File: config.mk
export PLATFORM = asap7
export DESIGN_NAME = lut_layer_scheduler
export DESIGN_NICKNAME = d
export VERILOG_FILES = /design/src/rtl/lut_layer_scheduler.sv
export SDC_FILE = /design/constraint.sdc
export NUM_CORES = 2
export LEC_CHECK = 0
export BUFFER_PORTS_ARGS = -buffer_cell BUFx2_ASAP7_75t_R
export CORE_MARGIN = 1.2
export CORE_UTILIZATION = 60
export CORNER = BC
export DETAILED_ROUTE_END_ITERATION = 6
export PLACE_DENSITY = 0.79
export SLEW_MARGIN = 20
export SYNTH_ARGS = -nofsm -noshare
export SYNTH_HDL_FRONTEND = slang
export SYNTH_SLANG_ARGS = --single-unit
export TNS_END_PERCENT = 30
File: constraint.sdc
# times in ps, capacitances in fF
create_clock -name clk_i -period 480 [get_ports clk_i]
set_clock_uncertainty 10 [all_clocks]
set_input_delay 48 -clock clk_i [delete_from_list [all_inputs] [get_ports clk_i]]
set_output_delay 48 -clock clk_i [all_outputs]
set_load 5 [all_outputs]
File: src/rtl/lut_layer_scheduler.sv
// lut_layer_scheduler: time-multiplexed 6-input truth-table evaluation of one quantised LogicNets layer
//
// Ports:
//   clk_i        rising-edge clock
//   rst_ni       synchronous active-low reset
//   cfg_we_i     configuration write strobe (honoured in IDLE only)
//   cfg_addr_i   neuron number being configured (>= NUM_NEURONS ignored)
//   cfg_tt_i     truth table, bit a is the output for lookup address a
//   cfg_idx_i    fan-in indices, field j at [j*IDX_W +: IDX_W]
//   cfg_ready_o  configuration write would be accepted
//   in_valid_i   input activation vector valid
//   in_ready_o   input vector can be accepted
//   in_data_i    input activation vector
//   out_valid_o  packed result valid
//   out_ready_i  downstream accepts the result
//   out_data_o   packed neuron outputs, bit n is neuron n
//   busy_o       any state other than IDLE
module lut_layer_scheduler #(
    parameter int IN_WIDTH    = 64,
    parameter int NUM_NEURONS = 32,
    parameter int FANIN       = 6,
    parameter int IDX_W       = 6,
    parameter int NADDR_W     = 5
) (
    input  logic                     clk_i,
    input  logic                     rst_ni,
    input  logic                     cfg_we_i,
    input  logic [NADDR_W-1:0]       cfg_addr_i,
    input  logic [2**FANIN-1:0]      cfg_tt_i,
    input  logic [FANIN*IDX_W-1:0]   cfg_idx_i,
    output logic                     cfg_ready_o,
    input  logic                     in_valid_i,
    output logic                     in_ready_o,
    input  logic [IN_WIDTH-1:0]      in_data_i,
    output logic                     out_valid_o,
    input  logic                     out_ready_i,
    output logic [NUM_NEURONS-1:0]   out_data_o,
    output logic                     busy_o
);
    localparam int TT_W = 2**FANIN;
    localparam int IX_W = FANIN*IDX_W;
    localparam int XP_W = 2**IDX_W;
    localparam logic [NADDR_W-1:0] LAST = NADDR_W'(NUM_NEURONS-1);

    typedef enum logic [1:0] {IDLE, RUN, DRAIN, OUT} state_e;

    state_e                  state_q, state_d;
    logic [NADDR_W-1:0]      cnt_q, cnt_d, tag_q, tag_d;
    logic                    sv_q, sv_d;
    logic [NUM_NEURONS-1:0]  acc_q, acc_d;
    logic [IN_WIDTH-1:0]     x_q, x_d;
    logic [TT_W-1:0]         tt_q, tt_d;
    logic [IX_W-1:0]         idx_q, idx_d;

    logic [TT_W-1:0]         tt_mem  [NUM_NEURONS];
    logic [IX_W-1:0]         idx_mem [NUM_NEURONS];

    logic                    addr_ok;
    logic [XP_W-1:0]         x_pad;
    logic [FANIN-1:0]        lut_addr;
    logic                    lut_bit;

    assign addr_ok     = {1'b0, cfg_addr_i} < (NADDR_W+1)'(NUM_NEURONS);
    assign cfg_ready_o = state_q == IDLE;
    assign in_ready_o  = state_q == IDLE && !cfg_we_i;
    assign out_valid_o = state_q == OUT;
    assign out_data_o  = state_q == OUT ? acc_q : '0;
    assign busy_o      = state_q != IDLE;

    // Configuration only lands in IDLE so a running transaction sees a frozen table.
    always_ff @(posedge clk_i) begin
        if (cfg_we_i && state_q == IDLE && addr_ok) begin
            tt_mem[cfg_addr_i]  <= cfg_tt_i;
            idx_mem[cfg_addr_i] <= cfg_idx_i;
        end
    end

    // Zero-extended activations make out-of-range indices read as 0.
    always_comb begin
        x_pad = '0;
        x_pad[IN_WIDTH-1:0] = x_q;
    end

    always_comb begin
        lut_addr = '0;
        for (int j = 0; j < FANIN; j++)
            lut_addr[j] = x_pad[idx_q[j*IDX_W +: IDX_W]];
    end

    assign lut_bit = tt_q[lut_addr];

    always_comb begin
        state_d = state_q;
        cnt_d   = cnt_q;
        tag_d   = tag_q;
        sv_d    = 1'b0;
        acc_d   = acc_q;
        x_d     = x_q;
        tt_d    = tt_q;
        idx_d   = idx_q;
        if (sv_q)
            acc_d[tag_q] = lut_bit;
        case (state_q)
            IDLE: begin
                if (!cfg_we_i && in_valid_i) begin
                    x_d     = in_data_i;
                    cnt_d   = '0;
                    acc_d   = '0;
                    state_d = RUN;
                end
            end
            RUN: begin
                tt_d    = tt_mem[cnt_q];
                idx_d   = idx_mem[cnt_q];
                tag_d   = cnt_q;
                sv_d    = 1'b1;
                cnt_d   = cnt_q + 1'b1;
                state_d = cnt_q == LAST ? DRAIN : RUN;
            end
            DRAIN: state_d = OUT;
            OUT:   state_d = out_ready_i ? IDLE : OUT;
            default: state_d = IDLE;
        endcase
    end

    always_ff @(posedge clk_i) begin
        if (!rst_ni) begin
            state_q <= IDLE;
            cnt_q   <= '0;
            sv_q    <= 1'b0;
            acc_q   <= '0;
        end else begin
            state_q <= state_d;
            cnt_q   <= cnt_d;
            sv_q    <= sv_d;
            acc_q   <= acc_d;
        end
    end

    always_ff @(posedge clk_i) begin
        x_q   <= x_d;
        tt_q  <= tt_d;
        idx_q <= idx_d;
        tag_q <= tag_d;
    end
endmodule

## Yosys cells after proc, flatten, opt, wreduce, memory -nomap -nowiden

Memories as Yosys holds them, arrays and structs flattened. A register that Yosys moved wholly into a read port is not among the register bits.
Index checks and enable logic that the tools add are counted.
W data, S select, Z words.

- Register bits after elaboration: 109
- Latch bits: 0
- Bits in writable memories: 3200
- Bits in read-only memories: 0
- Bits of input ports: 174
- Word-level logic and storage cells: 63
- Memories kept: 2

- $add $sub $neg: 1
- Multiply operators: 0
- Divide/modulo/power cells: 0
- Magnitude comparators: 9
- Equal/unequal tests: 5
- Shift operators: 0
- Multiplexer cells: 30
- Bitwise operators: 0
- Reduce and logical (&&, ||, !) cells: 10

Memory list:

| name | depth | bits a word | rd ports | clocked after Yosys merged registers in | write ports | line | text |
|---|---|---|---|---|---|---|---|
| tt_mem | 32 | 64 | 1 | 1 | 1 | 55 | `logic [TT_W-1:0] tt_mem [NUM_NEURONS];` |
| idx_mem | 32 | 36 | 1 | 1 | 1 | 56 | `logic [IX_W-1:0] idx_mem [NUM_NEURONS];` |

Operators with widths:

| kind | number |
|---|---|
| $mux W32 | 4 |
| $lt A6 B7 Y1 const B | 7 |
| $bmux W1 S6 | 7 |
| $bwmux W32 | 1 |
| $mux W1 | 11 |
| $pmux W5 S2 | 1 |
| $pmux W2 S4 | 1 |
| $lt A5 B6 Y1 const B | 1 |
| $mux W2 | 3 |
| $add A5 B1 Y5 const B | 1 |
| $demux W1 S5 | 1 |
| $eq A5 B5 Y1 const B | 1 |
| $ge A5 B1 Y1 const B | 1 |
| $mux W5 | 1 |
| $eq A2 B2 Y1 const B | 2 |
| $logic_and A1 B1 Y1 | 4 |
| $reduce_and A2 Y1 | 2 |
| $reduce_bool A2 Y1 | 2 |
| $eq A2 B1 Y1 const B | 1 |
| $logic_not A2 Y1 | 1 |
| $ne A2 B1 Y1 const B | 1 |
| $logic_not A1 Y1 | 1 |

## Depth between registers and ports, before layout

- Word-level depth: 8
- Gate-level depth with buffers: 17
- Depth with buffers taken out: 12

## Worst setup path after synthesis

Ideal clock, no wire load.

- Path kind: register to register
- From: register idx_q[12] (read register of idx_mem)
- To: register acc_q[10]
- Setup time: 14.2 ps
- Data arrival time: 365.3 ps
- Required time: 455.8 ps
- Slack: 90.6 ps
- Cell stages (with the launch flop): 17
- Path buffers: 4
- Period minus slack after synthesis: 389.4 ps
- Path through: DFFHQNx1 > INVx2 > BUFx2 > OA211x2 > OA21x2 > OR4x1 > OA211x2 > AO32x1 > BUFx3 > OR2x2 > BUFx6f > AOI211x1 > OR5x1 > OA21x2 > AOI211x1 > BUFx6f > AOI221x1

- Word-level cells in the longest chain between the ends: 8

RTL lines:

| what | line | text |
|---|---|---|
| start, declared | 53 | `logic [IX_W-1:0] idx_q, idx_d;` |
| $bmux W1 S6 (*) | 87 | `lut_addr[j] = x_pad[idx_q[j*IDX_W +: IDX_W]];` |
| $mux W1 (implied by the code) (*) | 87 |  |
| $bmux W1 S6 (*) | 90 | `assign lut_bit = tt_q[lut_addr];` |
| $mux W1 (implied by the code) (*) | 90 |  |
| $bwmux W32 (*) | 102 | `acc_d[tag_q] = lut_bit;` |
| $mux W32 (*) | 101 | `if (sv_q)` |
| $mux W32 | 105 | `if (!cfg_we_i && in_valid_i) begin` |
| $mux W32 (*) | 103 | `case (state_q)` |
| end signal, assigned | 131 | `acc_q <= '0;` |
| end signal, assigned | 136 | `acc_q <= acc_d;` |
| end, declared | 50 | `logic [NUM_NEURONS-1:0] acc_q, acc_d;` |

Mark *: on every way between the ends. The rest lies on a longest branch, timed or not. The select of a mux whose other input is x is not followed.
A chain may end at the register's enable or synchronous reset.

## Worst setup path in the final report

- From: register idx_q[0] (read register of idx_mem)
- To: register acc_q[15]

Same word-level chain as after synthesis.

==> results.md <==
- Status: finished, final reports clean
- Int Power: 27.78 mW
- Final Hold Vio Count: 0
- # Post-CTS Setup Buffers: 0
- Final period utilization: 0.9628
- Required time of the critical path: 566 ps
- CP endpoint kind: register
- Share of layout cells above drive strength 1: 0.3035
- Peak supply drop: 7.707 mV
- Unique cell type count in the Yosys netlist: 32
- Hold-fix buffers, CTS: 879
- Die Area: 0.004159 mm2
- Clock Sinks: 3409
- CP most frequent cell: BUFx6f
- Drt total wl: 56.27 mm
- Cells after Synth: 18440
- Dpl hpwl: 33.40 mm
- Min cycle time layout: 462.2 ps
- Ant diodes: 0
- Unrepaired setup endpoints after global routing: no
- CTS root buf: BUFx16f
- Vias: 163500
- Leak: 1585 nW
- WL per Instance: 2.921 um
- Worst r2r src: idx_q[0]$_DFFE_PP_
- Switch share: 0.2656
- Setup-failing EPs final: 0
- Post-CTS sizing: 0
- Reg2reg setup slack: 18 ps
- Fillcell total: 19330
- Reg area: 994.3 um2
- R2R Path End: acc_q[15]$_SDFF_PN0_
- Detailed Routing Iterations Pass 1: 7
- Multi-input gate area: 0.001178 mm2
- Row cnt: 229
- Die Y: 64.49 um
- Input/output buffers: 209
- CTS tree: done
- Final setup margin: 17.85 ps
- Critical path's slowest cell: DFFHQNx1
- Combinational power share: 0.290
- Slew HR: 0.1631
- Critical path type: register to register
- Crit path max fanout: 40
- Worst Reg-to-Reg Cells: 16
- Die width: 64.49 um
- Worst slew pin tran: 267.8 ps
- Sequential area share after synthesis: 0.4297
- Clock power frac: 0.251
- Average size of a mapped cell: 0.1254 um2
- Clk buf depth: 4
- Total grt overflow: 0
- Antenna Nets Post-Route: 0
- Main synth FF type: DFFHQNx1
- Final #Nets: 18620
- H-Tree Level Count: 4
- Max stage delay on crit path: 46 ps
- Clock Pin Slew Worst Setup and Hold Paths: 16 ps
- # Max-Cap Violations: 0
- CTS Buf Count: 172
- Worst-Skew Late Latency: 109 ps
- Area of the mapped netlist: 0.002313 mm2
- Number of global-route vias before repair: 141800
- YS warnings: 1
- Maximum clock rate: 2164 MHz
- Sequential share of power: 0.459
- Max Slew Vio Count: 0
- Vias/cell: 8.488
- CP Cell Sequence: BUFx6f -> NAND2x1 -> OA211x2 -> AO21x1 -> OR4x1 -> OAI22x1 -> OR4x1 -> NAND2x2 -> BUFx6f -> AOI211x1 -> OR5x1 -> OA21x2 -> AOI211x1 -> BUFx3 -> BUFx6f -> AOI221x1
- Number of remaining DRC errors: 0
- Worst hold endpoint: x_pad[44]$_DFFE_PP_
- Drt initial violations: 4298
- # IOs: 210
- Crit start category: register
- Async SR Flop Fraction: 0
- Core Area: 0.003836 mm2
- Largest net degree at the start of global routing: 108
- Setup WS pre-CTS: 33.53 ps
- Path category of the worst min-delay check: input pin to register
- FF+latch count, synth: 3409
- Initial Util: 0.6030
- GR Util All Layers: 0.1552
- Global-route wire length before repair: 82.69 mm
- Setup Total Neg Slack: 0 ps
- Worst EP arrival: 549 ps
- Pwr/cell area: 15520 mW/mm2
- Switch Pwr: 10.05 mW
- Post-Synthesis Net Count: 18620
- Layout area overhead: 5.332%
- Worst hold path depth: 8
- Hold path start: in_data_i[44]
- Gpl congestion: 0.5961
==> flip-flops by register name (all words and copies together), names as in the netlist <==
signal   flops
idx_mem   1152
idx_q       36
state_q      2
tt_q        64
acc_q       32
x_pad       64
tt_mem    2048
sv_q         1
tag_q        5
cnt_q        5
==> worst max path at each step <==
stage	slack (ps)	to	from
2_1_floorplan	91	acc_q[10]$_SDFF_PN0_	idx_q[12]$_DFFE_PP_
3_3_place_gp	36	acc_q[7]$_SDFF_PN0_	idx_q[13]$_DFFE_PP_
3_5_place_dp	34	acc_q[7]$_SDFF_PN0_	idx_q[13]$_DFFE_PP_
4_1_cts	38	acc_q[11]$_SDFF_PN0_	idx_q[13]$_DFFE_PP_
5_1_grt	17	acc_q[15]$_SDFF_PN0_	idx_q[0]$_DFFE_PP_
6_report	18	acc_q[15]$_SDFF_PN0_	idx_q[0]$_DFFE_PP_
==> layer usage <==
metal / vias up / track usage / wire, um
M1: 61590 / - / -
M2: 89130 / 0.3813 / 20310
M3: 11940 / 0.3180 / 27030
M4: 840 / 0.03211 / 7599
M5: 10 / 0.02310 / 1309
M6: 2 / 0 / 9
M7: - / 0.0003682 / 15
==> cells by family after synthesis <==
| family | after synthesis | share of synthesized area |
|---|---|---|
| AOI/OAI and AO/OA | 6740 | 0.2717 |
| and+or+nand+nor | 6239 | 0.2361 |
| DFF | 3409 | 0.4297 |
| buffers and inverters | 2055 | 0.06252 |
==> critical path, delay by kind of cell, from the launching register on <==
kind	cells	cell delay (ps)
compound gates	7	124
simple gates	5	132
buf+inv	4	88
flops	1	46
==> metrics by stage <==
| step | hold WS, ps | util | area, um2 | std cells | power, mW |
|---|---|---|---|---|---|
| 6_report | 18.42 | 0.6352 | 2437 | 19260 | 37.82 |
| 4_1_cts | 0.004122 | 0.6350 | 2436 | 19260 | 37.72 |
| 5_1_grt | 13.78 | 0.6352 | 2437 | 19260 | 38.64 |
| 3_5_place_dp | 37.60 | 0.5936 | 2277 | 18080 | 28.27 |
| 3_3_place_gp | 37.70 | 0.5936 | 2277 | 18080 | 28.16 |
| 2_1_floorplan | 36.94 | - | 2313 | 18440 | 27.40 |
==> synthesized netlist by cell type (2+ instances only) <==
| master | count | area share |
|---|---|---|
| AND2x2 | 1695 | 0.064 |
| AND3x1 | 106 | 0.0040 |
| AND4x1 | 4 | 0.00018 |
| AO21x1 | 5138 | 0.19 |
| AO32x1 | 4 | 0.00020 |
| AO33x2 | 4 | 0.00025 |
| AOI211x1 | 18 | 0.0014 |
| AOI21x1 | 3 | 0.00015 |
| AOI221x1 | 32 | 0.0028 |
| BUFx2 | 1820 | 0.057 |
| BUFx3 | 10 | 0.00038 |
| BUFx6f | 9 | 0.00057 |
| DFFHQNx1 | 3409 | 0.43 |
| INVx1 | 212 | 0.0040 |
| INVx2 | 2 | 0.000050 |
| NAND2x1 | 238 | 0.0090 |
| NOR2x1 | 3281 | 0.12 |
| OA211x2 | 692 | 0.035 |
| OA21x2 | 834 | 0.037 |
| OAI21x1 | 2 | 0.00010 |
| OAI22x1 | 9 | 0.00057 |
| OR2x2 | 414 | 0.016 |
| OR3x1 | 483 | 0.018 |
| OR4x1 | 15 | 0.00066 |
| OR5x1 | 2 | 0.00010 |
==> layout make-up <==
type,instances,share of cell area
multi-input cells,12980,0.4832
flip-flops and latches,3409,0.4080
clock buffers,268,0.03703
well taps,689,0.008245
clock inverters,35,0.001921
inverters,214,0.003901
repair buffers,1670,0.05766
==> placed cells by master (no fill, tap or decap), drive strengths merged <==
| cell type | Yosys | layout |
|---|---|---|
| OR4 | 15 | 15 |
| INV | 214 | 243 |
| AOI211 | 18 | 18 |
| AND4 | 4 | 4 |
| AND3 | 106 | 106 |
| NOR2 | 3281 | 3281 |
| CKINVDC | 0 | 6 |
| AO22 | 1 | 1 |
| OR2 | 414 | 414 |
| AO32 | 4 | 4 |
| OAI21 | 2 | 2 |
| OA21 | 834 | 834 |
| AO33 | 4 | 4 |
| BUF | 1841 | 1938 |
| DFFHQN | 3409 | 3409 |
| AOI21 | 3 | 3 |
| OR5 | 2 | 2 |
| AND5 | 1 | 1 |
| AO21 | 5138 | 5138 |
| AOI22 | 1 | 1 |
| OA22 | 1 | 1 |
| OAI22 | 9 | 9 |
| NAND2 | 238 | 238 |
| AOI221 | 32 | 32 |
| OA211 | 692 | 692 |
| OR3 | 483 | 483 |
| OA31 | 1 | 1 |
| AND2 | 1695 | 1695 |
==> power by group through the flow <==
| stage | Sequential, mW | Combinational (mW) | Clock (mW) |
|---|---|---|---|
| 2_1_floorplan | 17.4 | 10.0 | 0 |
| 3_3_place_gp | 17.7 | 10.5 | 0 |
| 3_5_place_dp | 17.7 | 10.6 | 0 |
| 4_1_cts | 17.4 | 10.9 | 9.46 |
| 5_1_grt | 17.5 | 11.4 | 9.76 |
| 6_report | 17.4 | 11.0 | 9.49 |
Note: power is estimated with default switching activity, not from simulation.
